$ cat config.mk
export PLATFORM = ihp-sg13g2
export DESIGN_NAME = hazard_stall_controller_flat
export DESIGN_NICKNAME = d
export VERILOG_FILES = /design/src/rtl/hazard_stall_controller_if.sv /design/src/rtl/hazard_stall_controller.sv /design/src/flat_wrapper.sv
export SDC_FILE = /design/constraint.sdc
export NUM_CORES = 1
export LEC_CHECK = 0
export BUFFER_PORTS_ARGS = -buffer_cell sg13g2_buf_2
export CORE_AREA = 18 18 81 84
export DETAILED_ROUTE_END_ITERATION = 10
export DIE_AREA = 0 0 99 102
export PLACE_DENSITY_LB_ADDON = 0.3
export SLEW_MARGIN = 20
export SYNTH_ARGS = -nofsm -noshare
export SYNTH_HDL_FRONTEND = slang
export SYNTH_SLANG_ARGS = --single-unit
$ cat constraint.sdc
create_clock -name clk -period 3.04 [get_ports clk]
set_clock_uncertainty 0.15 [all_clocks]
set_input_delay 0.608 -clock clk [delete_from_list [all_inputs] [get_ports clk]]
set_output_delay 0.608 -clock clk [all_outputs]
set_load 0.01 [all_outputs]
$ cat src/rtl/hazard_stall_controller_if.sv
// Pipeline-control bundle between the hazard/stall controller and the 5-stage datapath.
// The master side is the datapath; the slave side is the controller.
interface hazard_stall_controller_if;
   logic       IDEX_memread_ctrl;
   logic [4:0] IDEX_reg_rt;
   logic [4:0] IFID_reg_rs;
   logic [4:0] IFID_reg_rt;
   logic       IFID_uses_rt;
   logic       IDEX_muldiv_ctrl;
   logic       branch_taken;
   logic       muldiv_done;
   logic       pc_write;
   logic       IFID_write;
   logic       IFID_flush;
   logic       IDEX_write;
   logic       IDEX_bubble;
   logic       EXMEM_bubble;
   logic       muldiv_go;
   logic       muldiv_timeout_err;

   modport master (
      output IDEX_memread_ctrl, IDEX_reg_rt, IFID_reg_rs, IFID_reg_rt, IFID_uses_rt,
             IDEX_muldiv_ctrl, branch_taken, muldiv_done,
      input  pc_write, IFID_write, IFID_flush, IDEX_write, IDEX_bubble, EXMEM_bubble,
             muldiv_go, muldiv_timeout_err
   );

   modport slave (
      input  IDEX_memread_ctrl, IDEX_reg_rt, IFID_reg_rs, IFID_reg_rt, IFID_uses_rt,
             IDEX_muldiv_ctrl, branch_taken, muldiv_done,
      output pc_write, IFID_write, IFID_flush, IDEX_write, IDEX_bubble, EXMEM_bubble,
             muldiv_go, muldiv_timeout_err
   );
endinterface

$ cat src/rtl/hazard_stall_controller.sv
// Load-use stall, branch flush and mul/div freeze sequencing for the 5-stage MIPS core.
// Optional macro HAZARD_PERF_CNT_EN adds a saturating 32-bit stall_cycles counter.
module hazard_stall_controller #(
   parameter int LOAD_USE_CYCLES = 1,
   parameter int MULDIV_TIMEOUT  = 64
) (
   input  logic                       clk,
   input  logic                       reset,
   hazard_stall_controller_if.slave   hz
`ifdef HAZARD_PERF_CNT_EN
   ,
   output logic [31:0]                stall_cycles
`endif
);
   typedef enum logic [1:0] {RUN, LOAD_STALL, MULDIV_WAIT} state_t;

   localparam logic [1:0] REMAIN_INIT = 2'((LOAD_USE_CYCLES > 1) ? (LOAD_USE_CYCLES - 2) : 0);
   localparam logic [7:0] TIMEOUT     = 8'(MULDIV_TIMEOUT);

   state_t     state_q, state_d;
   logic [1:0] remain_q, remain_d;
   logic [7:0] wait_cnt_q, wait_cnt_d;
   logic       err_q, err_d;
   logic [7:0] wait_next;
   logic       load_use;

   logic pc_write, ifid_write, ifid_flush, idex_write, idex_bubble, exmem_bubble, muldiv_go;

   assign load_use = hz.IDEX_memread_ctrl && (hz.IDEX_reg_rt != 5'd0) &&
                     ((hz.IDEX_reg_rt == hz.IFID_reg_rs) ||
                      (hz.IFID_uses_rt && (hz.IDEX_reg_rt == hz.IFID_reg_rt)));

   // The count seen during a WAIT cycle is one past the stored value, so the first WAIT cycle is 1.
   assign wait_next = (wait_cnt_q == 8'hFF) ? wait_cnt_q : wait_cnt_q + 8'd1;

   always_comb begin
      state_d      = state_q;
      remain_d     = remain_q;
      wait_cnt_d   = wait_cnt_q;
      err_d        = err_q;
      pc_write     = 1'b1;
      ifid_write   = 1'b1;
      ifid_flush   = 1'b0;
      idex_write   = 1'b1;
      idex_bubble  = 1'b0;
      exmem_bubble = 1'b0;
      muldiv_go    = 1'b0;

      case (state_q)
         RUN: begin
            if (hz.IDEX_muldiv_ctrl) begin
               pc_write     = 1'b0;
               ifid_write   = 1'b0;
               idex_write   = 1'b0;
               exmem_bubble = 1'b1;
               muldiv_go    = 1'b1;
               state_d      = MULDIV_WAIT;
               wait_cnt_d   = 8'd0;
            end else if (hz.branch_taken) begin
               ifid_flush  = 1'b1;
               idex_bubble = 1'b1;
            end else if (load_use) begin
               pc_write    = 1'b0;
               ifid_write  = 1'b0;
               idex_bubble = 1'b1;
               if (LOAD_USE_CYCLES > 1) begin
                  state_d  = LOAD_STALL;
                  remain_d = REMAIN_INIT;
               end
            end
         end
         LOAD_STALL: begin
            pc_write    = 1'b0;
            ifid_write  = 1'b0;
            idex_bubble = 1'b1;
            if (remain_q == 2'd0) state_d = RUN;
            else                  remain_d = remain_q - 2'd1;
         end
         MULDIV_WAIT: begin
            wait_cnt_d = wait_next;
            if (hz.muldiv_done) begin
               state_d = RUN;
            end else if (wait_next == TIMEOUT) begin
               exmem_bubble = 1'b1;
               err_d        = 1'b1;
               state_d      = RUN;
            end else begin
               pc_write     = 1'b0;
               ifid_write   = 1'b0;
               idex_write   = 1'b0;
               exmem_bubble = 1'b1;
            end
         end
         default: state_d = RUN;
      endcase

      if (reset) begin
         pc_write     = 1'b0;
         ifid_write   = 1'b0;
         idex_write   = 1'b0;
         ifid_flush   = 1'b1;
         idex_bubble  = 1'b1;
         exmem_bubble = 1'b1;
         muldiv_go    = 1'b0;
      end
   end

   always_ff @(posedge clk) begin
      if (reset) begin
         state_q    <= RUN;
         remain_q   <= 2'd0;
         wait_cnt_q <= 8'd0;
         err_q      <= 1'b0;
      end else begin
         state_q    <= state_d;
         remain_q   <= remain_d;
         wait_cnt_q <= wait_cnt_d;
         err_q      <= err_d;
      end
   end

   assign hz.pc_write           = pc_write;
   assign hz.IFID_write         = ifid_write;
   assign hz.IFID_flush         = ifid_flush;
   assign hz.IDEX_write         = idex_write;
   assign hz.IDEX_bubble        = idex_bubble;
   assign hz.EXMEM_bubble       = exmem_bubble;
   assign hz.muldiv_go          = muldiv_go;
   assign hz.muldiv_timeout_err = err_q;

`ifdef HAZARD_PERF_CNT_EN
   logic [31:0] perf_q, perf_d;

   always_comb begin
      perf_d = perf_q;
      if (!pc_write && (perf_q != 32'hFFFF_FFFF)) perf_d = perf_q + 32'd1;
   end

   always_ff @(posedge clk) begin
      if (reset) perf_q <= 32'd0;
      else       perf_q <= perf_d;
   end

   assign stall_cycles = perf_q;
`endif
endmodule
$ cat src/flat_wrapper.sv
// flat-port wrapper written by rule: the top's interface ports become plain ports
module hazard_stall_controller_flat 
#(
   parameter int LOAD_USE_CYCLES = 1,
   parameter int MULDIV_TIMEOUT  = 64
)
  (clk, reset, hz_IDEX_memread_ctrl, hz_IDEX_reg_rt, hz_IFID_reg_rs, hz_IFID_reg_rt, hz_IFID_uses_rt, hz_IDEX_muldiv_ctrl, hz_branch_taken, hz_muldiv_done, hz_pc_write, hz_IFID_write, hz_IFID_flush, hz_IDEX_write, hz_IDEX_bubble, hz_EXMEM_bubble, hz_muldiv_go, hz_muldiv_timeout_err);
  hazard_stall_controller_if hz_i ();
  input  logic clk;
  input  logic reset;
  input wire logic [$bits(hz_i.IDEX_memread_ctrl)-1:0] hz_IDEX_memread_ctrl;
  input wire logic [$bits(hz_i.IDEX_reg_rt)-1:0] hz_IDEX_reg_rt;
  input wire logic [$bits(hz_i.IFID_reg_rs)-1:0] hz_IFID_reg_rs;
  input wire logic [$bits(hz_i.IFID_reg_rt)-1:0] hz_IFID_reg_rt;
  input wire logic [$bits(hz_i.IFID_uses_rt)-1:0] hz_IFID_uses_rt;
  input wire logic [$bits(hz_i.IDEX_muldiv_ctrl)-1:0] hz_IDEX_muldiv_ctrl;
  input wire logic [$bits(hz_i.branch_taken)-1:0] hz_branch_taken;
  input wire logic [$bits(hz_i.muldiv_done)-1:0] hz_muldiv_done;
  output wire logic [$bits(hz_i.pc_write)-1:0] hz_pc_write;
  output wire logic [$bits(hz_i.IFID_write)-1:0] hz_IFID_write;
  output wire logic [$bits(hz_i.IFID_flush)-1:0] hz_IFID_flush;
  output wire logic [$bits(hz_i.IDEX_write)-1:0] hz_IDEX_write;
  output wire logic [$bits(hz_i.IDEX_bubble)-1:0] hz_IDEX_bubble;
  output wire logic [$bits(hz_i.EXMEM_bubble)-1:0] hz_EXMEM_bubble;
  output wire logic [$bits(hz_i.muldiv_go)-1:0] hz_muldiv_go;
  output wire logic [$bits(hz_i.muldiv_timeout_err)-1:0] hz_muldiv_timeout_err;
  assign hz_i.IDEX_memread_ctrl = hz_IDEX_memread_ctrl;
  assign hz_i.IDEX_reg_rt = hz_IDEX_reg_rt;
  assign hz_i.IFID_reg_rs = hz_IFID_reg_rs;
  assign hz_i.IFID_reg_rt = hz_IFID_reg_rt;
  assign hz_i.IFID_uses_rt = hz_IFID_uses_rt;
  assign hz_i.IDEX_muldiv_ctrl = hz_IDEX_muldiv_ctrl;
  assign hz_i.branch_taken = hz_branch_taken;
  assign hz_i.muldiv_done = hz_muldiv_done;
  assign hz_pc_write = hz_i.pc_write;
  assign hz_IFID_write = hz_i.IFID_write;
  assign hz_IFID_flush = hz_i.IFID_flush;
  assign hz_IDEX_write = hz_i.IDEX_write;
  assign hz_IDEX_bubble = hz_i.IDEX_bubble;
  assign hz_EXMEM_bubble = hz_i.EXMEM_bubble;
  assign hz_muldiv_go = hz_i.muldiv_go;
  assign hz_muldiv_timeout_err = hz_i.muldiv_timeout_err;
  hazard_stall_controller #(.LOAD_USE_CYCLES(LOAD_USE_CYCLES), .MULDIV_TIMEOUT(MULDIV_TIMEOUT)) u_core (.clk(clk), .reset(reset), .hz(hz_i));
endmodule
After elaboration in Yosys (flattened, before gate mapping)
Cells that the tools add are included.
W data, S select, Z words.
- word-level logic and storage cells: 62
- output and inout bits: 8
- flip-flop bits (word level): 13
- multiplexer cells: 33
- add/sub/neg operators: 2
- bitwise operators: 2
- reductions and logical operators: 12
- equal/unequal tests: 9
- operators with widths (operator ; number):
    $mux W1 ; 21
    $mux W8 ; 2
    $pmux W8 S2 ; 1
    $eq A5 B5 Y1 ; 2
    $add A8 B1 Y8 const B ; 1
    $eq A8 B7 Y1 const B ; 1
    $eq A8 B8 Y1 const B ; 1
    $mux W2 ; 4
    $pmux W1 S2 ; 3
    $pmux W2 S3 ; 1
    $reduce_and A3 Y1 ; 2
    $reduce_bool A5 Y1 ; 1
    $logic_not A2 Y1 ; 2
    $reduce_and A2 Y1 ; 2
    $logic_and A1 B1 Y1 ; 3
    $ne A3 B2 Y1 const B ; 1
    $pmux W1 S3 ; 1
    $eq A2 B1 Y1 const B ; 1
    $eq A2 B2 Y1 const B ; 1
    $ne A2 B1 Y1 const B ; 1
    $ne A2 B2 Y1 const B ; 1
    $not A1 Y1 ; 2
    $reduce_bool A2 Y1 ; 1
    $sub A2 B1 Y2 const B ; 1
    $logic_or A1 B1 Y1 ; 1

Logic depth before layout (Yosys ltp)
Gate-level depths: netlist of the first run.
- word-level depth: 9
- depth in mapped cells: 6
- depth with buffers taken out: 5

Least setup slack after synthesis of the first run
No wires, ideal clock.
- path kind: input to output
- start point: input hz_IDEX_reg_rt[0]
- end point: output hz_pc_write
- data arrival time: 1305 ps
- cell stages on the path: 6
- path slack: 977 ps
- cell sequence: xor2_1 -> nor4_1 -> nand3_1 -> a21o_1 -> a21o_1 -> buf_1
- word-level cells in the longest chain between the ends: 9
- elaborated cells on any way between the ends: 12
- those cells by class: eq/ne: 2; mux: 5; reduce/logical: 5
- RTL lines (item ; line ; source):
    start, declared ; flat_wrapper.sv:12 ; input wire logic [$bits(hz_i.IDEX_reg_rt)-1:0] hz_IDEX_reg_rt;
    $eq A5 B5 Y1 ; hazard_stall_controller.sv:31 ; (hz.IFID_uses_rt && (hz.IDEX_reg_rt == hz.IFID_reg_rt)));
    $logic_and A1 B1 Y1 ; hazard_stall_controller.sv:31 ;
    $logic_or A1 B1 Y1 ; hazard_stall_controller.sv:30 ; ((hz.IDEX_reg_rt == hz.IFID_reg_rs) ||
    $logic_and A1 B1 Y1 * ; hazard_stall_controller.sv:29 ; assign load_use = hz.IDEX_memread_ctrl && (hz.IDEX_reg_rt != 5'd0) &&
    $mux W1 * (3 in a row) ; -- ;
    $pmux W1 S3 * ; -- ;
    $mux W1 * ; -- ;
    end, declared ; flat_wrapper.sv:19 ; output wire logic [$bits(hz_i.pc_write)-1:0] hz_pc_write;
Every way passes the cells marked *; elsewhere a longest branch is shown, timed or not.

Worst setup path in the final report of the first run
- start point: input hz_IDEX_reg_rt[0]
- end point: output hz_pc_write
- word-level cells in the longest chain between the ends: 9
- elaborated cells on any way between the ends: 12
- those cells by class: eq/ne: 2; mux: 5; reduce/logical: 5
- RTL lines (item ; line ; source):
    $eq A5 B5 Y1 ; hazard_stall_controller.sv:31 ;
    $logic_and A1 B1 Y1 ; hazard_stall_controller.sv:31 ;
    $logic_or A1 B1 Y1 ; hazard_stall_controller.sv:30 ;
    $logic_and A1 B1 Y1 * ; hazard_stall_controller.sv:29 ;
    $mux W1 * ; hazard_stall_controller.sv:62 ; end else if (load_use) begin
    $mux W1 * ; hazard_stall_controller.sv:59 ; end else if (hz.branch_taken) begin
    $mux W1 * ; hazard_stall_controller.sv:51 ; if (hz.IDEX_muldiv_ctrl) begin
    $pmux W1 S3 * ; hazard_stall_controller.sv:49 ; case (state_q)
    $mux W1 * ; hazard_stall_controller.sv:97 ; if (reset) begin
Marked as above.

==> summary.md, run 1 <==
| Metric | Value |
|---|---|
| Setup violations, final | `0` |
| Detail Placement HPWL | `2460 µm` |
| I/O Buffers | `29` |
| DIE AREA | `a little over 10000 µm²` |
| Unique masters post-synth | `27` |
| Global placer's final weighted congestion | `about 0.48` |
| Drc violations | `0` |
| Top achievable clock speed | `roughly 450 MHz` |
| Worst path cell trace | `buf_2 -> xor2_1 -> nor4_1 -> nand3_1 -> a21o_1 -> a21o_1 -> buf_2` |
| Mapped Area | `1403 µm²` |
| # clock sinks | `10` |
| CTS max path bufs | `2` |
| Die height | `slightly above 100 µm` |
| Crit path DAT | `about 1.5 ns` |
| Antenna Cells | `0` |
| Die span in x | `approximately 99 µm` |
| Critical Path End Type | `output pin` |
| CP Class | `input pin to output pin` |
| Pin count of the biggest net entering global routing | `9` |
| CP Data Required Time | `around 2.3 ns` |
| Initial Util | `0.3498` |
| Post CTS Setup Buffer Count | `0` |
| Top delay family on crit path | `simple AND/OR/NAND/NOR gates` |
| Hold Vio Cnt, Final | `0` |
| Normalized max-slew margin | `0.8752` |
| Tapcells | `0` |
| Clock root buffer | `buf_2` |
| # IOs | `30` |
| Max-fanout violation count | `0` |
| R2R cell count | `5` |
| Antenna violations before repair | `0` |
| Cts hold-fix bufs | `0` |
| Setup TNS Final | `0 ns` |
| Max cap viols | `0` |
| CTS Buf Count | `3` |
| Nets | `~170` |
| Worst-path clk slew | `~0.06 ns` |
| Endpoint of the worst-slack reg-to-reg timing path | `u_core.wait_cnt_q[3]$_SDFFE_PP0P_` |
| Vias | `~750` |
| Min Tclk post-route | `around 2.2 ns` |
| CP max-delay cell | `nor4_1` |
| Unrepaired setup endpoints after global routing | `false` |
| Row Count | `17` |
| Largest cells by area after synthesis | `dfrbpq_1, a21oi_1, xor2_1, o21ai_1, nor2_1` |
| Final Max Slew Viols | `0` |
| Peak VDD IR | `0.7778 mV` |
| CP startpoint | `hz_IDEX_reg_rt[0]` |
| Leakage | `approximately 0.15 µW` |
| Grt ovf | `0` |
| Buf+Inv Stages, Crit Path | `2` |
| Post-synthesis sequential area ratio | `0.3493` |
| Syn-to-layout area delta | `23.16%` |
| Leading area contributor after synthesis | `dfrbpq_1` |
| Min Hold Slack | `0.1436 ns` |
| Setup slack on the worst flop-to-flop path | `between 1.5 and 2 ns` |
| DR WL/cell | `between 20 and 25 µm` |
| Worst skew pair latency | `~0.16 ns` |
| Global Route Usage Sum | `0.04287` |
| Final antenna-violating net count | `0` |
| Worst setup SP type | `input pin` |
| Slew @ Worst Pin | `roughly 0.31 ns` |
| CP endpoint | `hz_pc_write` |
| Crit path max fanout | `3` |
| Number of global-route vias before repair | `approximately 760` |
| Share of cells above drive strength 1 | `0.2411` |
| FILL cells | `approximately 260` |
| 1st-pass router iterations | `4` |
| Syn_area_per_cell | `roughly 14 µm²` |
| PostCTS Resize Cnt | `0` |
| Critical path depth in cells | `7` |
| Vias/cell | `about 5.3` |
| DRT Wirelength | `between 2000 and 3000 µm` |
| Worst path max stage delay | `about 0.18 ns` |
| CTS tree | `done` |
| H-tree Lvls | `1` |
| Syn Inst Count | `roughly 100` |
| Power Dens Cells | `between 150 and 200 nW/µm²` |
| Type of the worst min-delay path | `register to register` |
| Initial detailed-routing violation count | `48` |
| Share of the synthesized area in the top cell type | `0.3493` |
| Final period utilization | `0.7286` |
| First-pass GRT wire length | `4816 µm` |
| Reg2reg start | `u_core.wait_cnt_q[0]$_SDFFE_PP0P_` |
| CORE AREA | `around 4000 µm²` |
| #FFs+latches synth | `10` |
| Status | `finished, final reports clean` |
| Synthesis Warnings | `1` |
[routing by layer]
metal   track usage  routed length, µm
Metal2       0.1185               1963
Metal3      0.05909                997
Metal4            0                 11
Metal5            0                  0
[sequential cells by signal, summed over array words and instances, names as in the netlist]
name and flops:
u_core.wait_cnt_q 8, u_core.hz.muldiv_timeout_err 1, u_core.state_q 1
[worst reg2reg max path, stage by stage, from the launching register on]
cell and delay [ns]:
dfrbpq_1 0.26, and4_1 0.20, and3_2 0.18, and3_1 0.22, o21ai_1 0.10, a21oi_1 0.08
[where the power goes]
| part | switching, µW | internal [µW] |
|---|---|---|
| Clock | 28.5 | 19.7 |
| Sequential | 2.10 | 179 |
| Combinational | 23.2 | 24.3 |
[synthesized netlist by cell type, drive strengths merged]
library cell and n:
and2 3, o21ai 10, inv 1, nand2b 5, tiehi 1, and4 1
xor2 7, a21o 4, or4 1, a21oi 17, nand2 4, xnor2 3
dfrbpq 10, nand4 1, nand3 4, nor3 3, or2 1, nor2b 4
nor4 1, buf 5, nor2 12, mux2 1, and3 2
[logic make-up after synthesis]
logic type	count (synthesis)	share of synthesized area
AND/OR/NAND/NOR	42	0.2717
AO/OA/AOI/OAI	31	0.2109
XOR/XNOR	10	0.1035
flip-flops	10	0.3493
buffers and inverters	6	0.04657
multiplexers	1	0.01294
other	1	0.005175
[final cells by class]
class / count / area [µm²] / area share
multi-input cells: 84 / 840.1 / 0.4863
flip-flops and latches: 10 / 489.9 / 0.2836
repair buffers: 33 / 292.1 / 0.1691
tie cells: 10 / 72.58 / 0.04202
clock buffers: 3 / 27.22 / 0.01576
inverters: 1 / 5.443 / 0.003151
[metrics by stage]
step | cells | setup WS [ns] | total power, µW | utilization | cell area (µm²)
global route | 141 | 0.7185 | 288.5 | 0.4308 | 1727
global placement | 138 | 0.8576 | 230.6 | 0.4240 | 1700
CTS | 141 | 0.8096 | 279.3 | 0.4308 | 1727
finish | 141 | 0.8252 | 276.8 | 0.4308 | 1727
detailed placement | 138 | 0.8093 | 231.9 | 0.4240 | 1700
floorplan | 110 | 0.9773 | 210.5 | - | 1468
[layout by cell type, fill, tap and decap left out]
master and instances:
and3_2 1, buf_1 4, o21ai_1 10, dfrbpq_1 10, a21o_1 4, nor4_1 1, nand2_1 4, xor2_1 7
mux2_1 1, nand2b_1 5, nand4_1 1, buf_2 32, nor2_1 12, nor3_2 1, xnor2_1 3, tiehi 10
nor3_1 2, and3_1 1, or4_1 1, nor2b_1 4, and4_1 1, nand3_1 4, and2_1 3, or2_1 1
a21oi_1 17, inv_1 1
[worst min-delay path by stage]
stage	startpoint	endpoint	slack [ns]	cells past startpoint
2_1_floorplan	u_core.hz.muldiv_timeout_err$_SDFFE_PP0P_	u_core.hz.muldiv_timeout_err$_SDFFE_PP0P_	0.14	2
3_3_place_gp	u_core.hz.muldiv_timeout_err$_SDFFE_PP0P_	u_core.hz.muldiv_timeout_err$_SDFFE_PP0P_	0.12	2
6_report	u_core.hz.muldiv_timeout_err$_SDFFE_PP0P_	u_core.hz.muldiv_timeout_err$_SDFFE_PP0P_	0.14	2
5_1_grt	u_core.hz.muldiv_timeout_err$_SDFFE_PP0P_	u_core.hz.muldiv_timeout_err$_SDFFE_PP0P_	0.17	2
3_5_place_dp	u_core.hz.muldiv_timeout_err$_SDFFE_PP0P_	u_core.hz.muldiv_timeout_err$_SDFFE_PP0P_	0.13	2
4_1_cts	u_core.hz.muldiv_timeout_err$_SDFFE_PP0P_	u_core.hz.muldiv_timeout_err$_SDFFE_PP0P_	0.14	2
Power figures use the tool's default switching activity.
==> run 2: changes to the inputs <==
ABC_AREA = 1   (was unset)
clock period = 2.2 ns   (was 3.04 ns; I/O delays follow)
==> run 2 against run 1 <==
Synthesized cell count rose by 26%. Flip-flop and latch count is the same. Register-to-register slack lost 0.90 ns. Largest power group unchanged. Sequential share of layout area is 1.6 points lower. Critical path type is now register to output pin. Critical endpoint unchanged. Final cell count grew 19%. Die area is the same. Combinational power grew 30%.
==> summary.md, run 2 <==
| Metric | Value |
|---|---|
| Global placer's final weighted congestion | `0.4355 (-8.5%)` |
| Vias | `847 (+12%)` |
| Mux contribution to synthesized area | `0 (-0.01294)` |
| Status | `finished, final reports clean` |
| I/O Buffers | `29 (unchanged)` |
| Drc violations | `0 (unchanged)` |
| Worst setup SP type | `register` |
| Cts hold-fix bufs | `0 (unchanged)` |
| Most used cell, CP | `nand2_1` |
| Worst-path clk slew | `0.06 ns (about the same)` |
| Peak VDD IR | `1.944 mV (+150%)` |
| Die span in x | `99 µm (unchanged)` |
| Unique masters post-synth | `20 (-26%)` |
| Area occupied by multi-input gates | `849.1 µm² (+1.1%)` |
| Leakage | `0.1404 µW (-4.8%)` |
| Top achievable clock speed | `547.1 MHz` |
| Syn Inst Count | `127 (+26%)` |
| Max reg flops | `8 (unchanged)` |
| Worst path max stage delay | `0.24 ns (+0.06 ns)` |
| DR WL/cell | `17.57 µm (-17%)` |
| Min Tclk post-route | `between 1.5 and 2 ns` |
| Most frequent cell after synthesis | `nand2_1` |
| Simple-Gate Fraction of Synth Area | `0.3804 (+0.1087)` |
| Normalized max-slew margin | `0.8566 (-0.01857)` |
| CTS Buf Count | `3 (unchanged)` |
| Initial Util | `0.3688 (+0.01900)` |
| Share of cells above drive strength 1 | `0.2321 (-0.008992)` |
| Share of the synthesized area in the top cell type | `0.3313 (-0.01800)` |
| XOR/XNOR Fraction of Synth Area | `0.09816 (-0.005333)` |
| Register Area | `489.9 µm² (unchanged)` |
| Number of global-route vias before repair | `812 (+6.4%)` |
| 1st-pass router iterations | `4 (unchanged)` |
| Mapped Area | `1479 µm² (+5.4%)` |
| Nets | `192 (+16%)` |
| Pin count of the biggest net entering global routing | `8 (-1)` |
| # IOs | `30 (unchanged)` |
| CORE AREA | `4010 µm² (unchanged)` |
| Vias/cell | `5.042 (-5.6%)` |
| Grt ovf | `0 (unchanged)` |
| Setup violations, final | `0 (unchanged)` |
| Power Dens Cells | `206.0 nW/µm² (+29%)` |
| Worst path cell trace | `nand2_1 -> nor3_1 -> nand4_1 -> nand2_1 -> nand2_1 -> nand2_1 -> nand2_1 -> nor2_1 -> buf_2` |
| Syn_area_per_cell | `11.64 µm² (-16%)` |
| Worst skew pair latency | `0.16 ns (about the same)` |
| # clock sinks | `10 (unchanged)` |
| Post-synthesis sequential area ratio | `0.3313 (-0.01800)` |
| PostCTS Resize Cnt | `0 (unchanged)` |
| #FFs+latches synth | `10 (unchanged)` |
| Final period utilization | `0.8308` |
| Max-fanout violation count | `0 (unchanged)` |
| First-pass GRT wire length | `4680 µm (-2.8%)` |
| Main flop type after synthesis | `dfrbpq_1` |
| Die height | `102 µm (unchanged)` |
| Buf+Inv Stages, Crit Path | `1 (-1)` |
| Max cap viols | `0 (unchanged)` |
| Antenna Cells | `0 (unchanged)` |
| Antenna violations before repair | `0 (unchanged)` |
| Main combinational cell family by area after synthesis | `simple AND/OR/NAND/NOR gates` |
| Biggest register | `u_core.wait_cnt_q` |
| Final antenna-violating net count | `0 (unchanged)` |
| FILL cells | `264 (unchanged)` |
| Top delay family on crit path | `simple AND/OR/NAND/NOR gates` |
| Final Max Slew Viols | `0 (unchanged)` |
| CP Data Required Time | `1.61 ns (-0.67 ns)` |
| Critical Path End Type | `output pin` |
| Crit path max fanout | `5 (+2)` |
| Tapcells | `0 (unchanged)` |
| Util after Layout | `0.4570 (+0.02624)` |
| CP max-delay cell | `dfrbpq_1` |
| Row Count | `17 (unchanged)` |
| CTS tree | `done` |
| DRT Wirelength | `2952 µm (-0.67%)` |
| H-tree Lvls | `1 (unchanged)` |
| Hold Vio Cnt, Final | `0 (unchanged)` |
| Slew @ Worst Pin | `0.3595 ns (+0.04656 ns)` |
| Post CTS Setup Buffer Count | `0 (unchanged)` |
| Global Route Usage Sum | `0.04088 (-0.001982)` |
| DIE AREA | `10100 µm² (unchanged)` |
| CTS max path bufs | `2 (unchanged)` |
| CP Class | `register to output pin` |
| Unrepaired setup endpoints after global routing | `false` |
| Leading area contributor after synthesis | `dfrbpq_1` |
| Largest cells by area after synthesis | `dfrbpq_1, nand2_1, xnor2_1, inv_1, a21oi_2` |
| Most frequent cells in the layout | `nand2_1, buf_2, inv_1` |
| Initial detailed-routing violation count | `46 (-4.2%)` |
| Crit path DAT | `1.24 ns (-0.22 ns)` |
| Synthesis Warnings | `1 (unchanged)` |
| Most instantiated cells after synthesis | `nand2_1, inv_1, dfrbpq_1, nor2_1, xnor2_1` |
| Detail Placement HPWL | `2541 µm (+3.3%)` |
| Clock root buffer | `buf_2` |
| Type of the worst min-delay path | `register to register` |
| Setup TNS Final | `0 ns (unchanged)` |
| Syn-to-layout area delta | `23.93%` |
| Compound-gate portion of the synthesized area | `0.09571 (-0.1152)` |
| Commonest non-fill, non-tap cell in the layout | `nand2_1` |
run 2: cell types whose count changed in the layout (fill, tap and decap cells not counted), sizes merged, moves of 3 or more:
cell and delta:
nand2 +40, and2 -3, a21o -4, inv +19, xor2 -6, nand3 +3
a21oi -6, nand2b -3, o21ai -9, xnor2 +6, nor2 -3
run 2: stage by stage:
stage / power (µW) / hold slack, ns / area, µm² / std cells / setup WS, ns
6_report: 377.5 / 0.1506 / 1833 / 168 / 0.3722
5_1_grt: 394.7 / 0.1845 / 1833 / 168 / 0.2479
4_1_cts: 380.0 / 0.1571 / 1833 / 168 / 0.3594
3_5_place_dp: 316.1 / 0.1392 / 1805 / 165 / 0.4769
3_3_place_gp: 314.6 / 0.1343 / 1805 / 165 / 0.4899
2_1_floorplan: 287.3 / 0.1416 / 1544 / 136 / 0.5664
run 2: cell type report:
class / instances / area share
tie: 10 / 0.03960
clock buffer: 3 / 0.01485
sequential: 10 / 0.2673
timing repair buffer: 32 / 0.1554
inverter: 20 / 0.05941
multi-input combinational: 93 / 0.4634
run 2: where the power goes:
group / internal [µW] / switching (µW) / total, µW
Combinational: 28.4 / 33.2 / 61.6
Clock: 27.2 / 38.5 / 65.8
Sequential: 248 / 2.38 / 250
Total: 303 / 74.0 / 377
run 2: metal layers:
layer   vias to the layer above  GRT usage  wire length [µm]
Metal1                      470          -                 -
Metal2                      355     0.1138              1869
Metal3                       22    0.05574              1037
Metal4                        0          0                46
Metal5                        -          0                 0
run 2: path summary, 6_finish.rpt:
kind,depth (start not counted),slack [ns],start,endpoint
worst max-delay path,9,0.37,u_core.wait_cnt_q[0]$_SDFFE_PP0P_,hz_pc_write
worst min-delay path,2,0.15,u_core.hz.muldiv_timeout_err$_SDFFE_PP0P_,u_core.hz.muldiv_timeout_err$_SDFFE_PP0P_
worst max register to register,6,0.82,u_core.wait_cnt_q[0]$_SDFFE_PP0P_,u_core.wait_cnt_q[1]$_SDFFE_PP0P_
worst min register to register,2,0.15,u_core.hz.muldiv_timeout_err$_SDFFE_PP0P_,u_core.hz.muldiv_timeout_err$_SDFFE_PP0P_
run 2: worst reg2reg max path, stage by stage, from the launching register on:
cell and delay [ns]:
dfrbpq_1 0.24, nand3_1 0.21, nor3_2 0.14, nand4_1 0.30, nand2_1 0.08, nand2_1 0.08
a21oi_2 0.06
run 2: cell families after synthesis:
group	after synthesis
and+or+nand+nor	71
buffers and inverters	23
AOI/OAI and AO/OA	12
xor gates and xnor gates	10
DFF	10
other	1
==> run 3: changes to the inputs <==
clock period = 1.5 ns   (was 2.2 ns; I/O delays follow)
==> run 3 against run 2 <==
Routed wire length up 1.8%. First-iteration DRC count down 13%. Via count down 0.71%. Non-clock buffer count up 9. Utilization up 2.4 points. Global-route usage up 0.063 points. Cell area up 5.2%. Critical path depth unchanged. Count of clock-buffer cells in the layout unchanged. Combinational power up 56%. Critical endpoint unchanged.
==> summary.md, run 3 (synthesis gave the netlist of run 2 again) <==
| Metric | Value |
|---|---|
| Status | `finished, final reports clean` |
| Die span in x | `99 µm (unchanged)` |
| Type of the worst min-delay path | `register to register` |
| Setup slack on the worst flop-to-flop path | `0.17 ns (-0.65 ns)` |
| FILL cells | `276 (+4.5%)` |
| Initial Util | `0.3688 (unchanged)` |
| Hold Path Sink | `u_core.hz.muldiv_timeout_err$_SDFFE_PP0P_` |
| Final std cells w/o fill | `177 (+5.4%)` |
| Worst path max stage delay | `0.20 ns (-0.04 ns)` |
| Share of cells above drive strength 1 | `0.2712 (+0.03904)` |
| Final antenna-violating net count | `0 (unchanged)` |
| Global placer's final weighted congestion | `0.4355 (unchanged)` |
| CP max-delay cell | `dfrbpq_2` |
| Crit path DAT | `1.00 ns (-0.24 ns)` |
| Pin count of the biggest net entering global routing | `8 (unchanged)` |
| Combinational fraction of design power | `0.172 (+0.009)` |
| Post-route cell area | `1929 µm² (+5.2%)` |
| Worst setup SP type | `register` |
| Global Route Usage Sum | `0.04151 (+0.0006258)` |
| Vias | `841 (-0.71%)` |
| DR WL/cell | `16.97 µm (-3.4%)` |
| Switching power total | `111.2 µW (+50%)` |
| # IOs | `30 (unchanged)` |
| Clk pwr share | `0.173 (about the same)` |
| Nets | `201 (+4.7%)` |
| Placed cell area | `1849 µm² (+2.4%)` |
| Min Hold Slack | `0.1515 ns (+0.0008720 ns)` |
| Power Dens Cells | `290.1 nW/µm² (+41%)` |
| CTS max path bufs | `2 (unchanged)` |
| Endpoint of the worst-slack reg-to-reg timing path | `u_core.wait_cnt_q[4]$_SDFFE_PP0P_` |
| Grt ovf | `0 (unchanged)` |
| Setup TNS Final | `0 ns (unchanged)` |
| Total chip power | `559.5 µW (+48%)` |
| Area occupied by multi-input gates | `874.5 µm² (+3.0%)` |
| Routed wire length on Metal3 | `1074 µm (+3.6%)` |
| Max-fanout violation count | `0 (unchanged)` |
| CTS tree | `done` |
| Crit path max fanout | `2 (-3)` |
| CP Class | `register to output pin` |
| Row Count | `17 (unchanged)` |
| I/O Buffers | `29 (unchanged)` |
| # clock sinks | `10 (unchanged)` |
| Worst skew pair latency | `0.16 ns (about the same)` |
| Biggest register | `u_core.wait_cnt_q` |
| Worst-path clk slew | `0.06 ns (about the same)` |
| Vias/cell | `4.751 (-5.8%)` |
| CP Data Required Time | `1.05 ns (-0.56 ns)` |
| Switching Fraction | `0.1987 (+0.002624)` |
| Final period utilization | `0.9683` |
| Part of the power in registers | `0.656 (-0.007)` |
| Top achievable clock speed | `just under 700 MHz` |
| Unrepaired setup endpoints after global routing | `true` |
| Worst path cell trace | `nand2_2 -> nor3_2 -> nand4_1 -> nand2_1 -> nand2_2 -> nand2_2 -> nand2_2 -> nor2_2 -> buf_2` |
| Top delay family on crit path | `simple AND/OR/NAND/NOR gates` |
| H-tree Lvls | `1 (unchanged)` |
| Buf+Inv Stages, Crit Path | `1 (unchanged)` |
| Max cap viols | `0 (unchanged)` |
| Initial detailed-routing violation count | `40 (-13%)` |
| Metal4 WL post-DR | `48 µm (+4.3%)` |
| Register Area | `495.3 µm² (+1.1%)` |
| First-pass GRT wire length | `4795 µm (+2.5%)` |
| Final Max Slew Viols | `0 (unchanged)` |
| Clock root buffer | `buf_2` |
| Hold depth | `2 (unchanged)` |
| Syn-to-layout area delta | `30.43%` |
| Tapcells | `0 (unchanged)` |
| Peak VDD IR | `2.460 mV (+27%)` |
| CTS Buf Count | `3 (unchanged)` |
| Slew @ Worst Pin | `0.3197 ns (-0.03976 ns)` |
| Number of global-route vias before repair | `832 (+2.5%)` |
| Cts hold-fix bufs | `0 (unchanged)` |
| Critical Path End Type | `output pin` |
| Detail Placement HPWL | `2535 µm (-0.20%)` |
| Critical hold path startpoint | `u_core.hz.muldiv_timeout_err$_SDFFE_PP0P_` |
| Cell Count Post-Placement | `171 (+3.6%)` |
| Max reg flops | `8 (unchanged)` |
| Antenna Cells | `0 (unchanged)` |
| P_int | `448.2 µW (+48%)` |
| R2R cell count | `8 (+2)` |
| Reg2reg start | `u_core.wait_cnt_q[0]$_SDFFE_PP0P_` |
| DRT Wirelength | `3004 µm (+1.8%)` |
| Die height | `102 µm (unchanged)` |
| DIE AREA | `10100 µm² (unchanged)` |
| Most frequent cells in the layout | `nand2_1, buf_2, inv_1` |
| Leakage | `0.1338 µW (-4.7%)` |
| Drc violations | `0 (unchanged)` |
| Commonest non-fill, non-tap cell in the layout | `nand2_1` |
| 1st-pass router iterations | `4 (unchanged)` |
| Normalized max-slew margin | `0.8725 (+0.01586)` |
| Setup violations, final | `0 (unchanged)` |
| Min Tclk post-route | `between 1 and 1.5 ns` |
| Most used cell, CP | `nand2_2` |
| Hold Vio Cnt, Final | `0 (unchanged)` |
| Antenna violations before repair | `0 (unchanged)` |
| Metal2 wire length | `1882 µm (+0.70%)` |
| CORE AREA | `4010 µm² (unchanged)` |
[run 3: metrics by stage]
stage               worst slack (ns)    util
floorplan                     0.1056       -
global placement             0.07212  0.4611
detailed placement           0.05583  0.4611
CTS                          0.01101  0.4738
global route                -0.06805  0.4810
finish                       0.04759  0.4810
[run 3: how the worst max path moves through the flow]
stage | startpoint | end | slack, ns | depth (start not counted)
finish | u_core.wait_cnt_q[1]$_SDFFE_PP0P_ | hz_pc_write | 0.05 | 9
CTS | u_core.wait_cnt_q[2]$_SDFFE_PP0P_ | hz_pc_write | 0.01 | 9
global placement | hz_IDEX_reg_rt[1] | hz_pc_write | 0.07 | 7
global route | u_core.wait_cnt_q[1]$_SDFFE_PP0P_ | hz_pc_write | -0.07 | 9
floorplan | u_core.wait_cnt_q[0]$_SDFFE_PP0P_ | hz_pc_write | 0.11 | 9
detailed placement | hz_IDEX_reg_rt[4] | hz_pc_write | 0.06 | 10
[run 3: cell type report]
type / instances / area share
inverters: 20 / 0.05644
multi-input cells: 93 / 0.4534
repair buffers: 41 / 0.1816
clock buffers: 3 / 0.01411
flip-flops and latches: 10 / 0.2568
tie cells: 10 / 0.03763
[run 3: timing repair]
action / CTS / global route
hold endpoints to repair: 0 / 0
pin swaps: 0 / 1
setup endpoints to repair: 3 / 3
cloned: 0 / 0
setup buffers: 0 / 3
gates resized for setup: 7 / 2
[run 3: worst register-to-register path, delay by kind of cell (launching register included)]
| family | cells | stage delay (ns) |
|---|---|---|
| DFF | 1 | 0.20 |
| and+or+nand+nor | 5 | 0.53 |
| AOI/OAI and AO/OA | 1 | 0.07 |
| buffers and inverters | 2 | 0.25 |
[run 3: metal layers]
layer   part of all wire  track usage  vias up
Metal5                 0            0        -
Metal4             0.016            0        0
Metal3              0.36      0.05834       14
Metal2              0.63       0.1133      336
Metal1                 -            -      491
[run 3: power groups by stage]
stage	Sequential [µW]	Clock [µW]	Combinational, µW
after global placement	372	0	91.1
after floorplan	372	0	49.7
after CTS	366	102	94.3
final	367	96.7	96.1
after detailed placement	372	0	92.8
after global routing	366	115	107
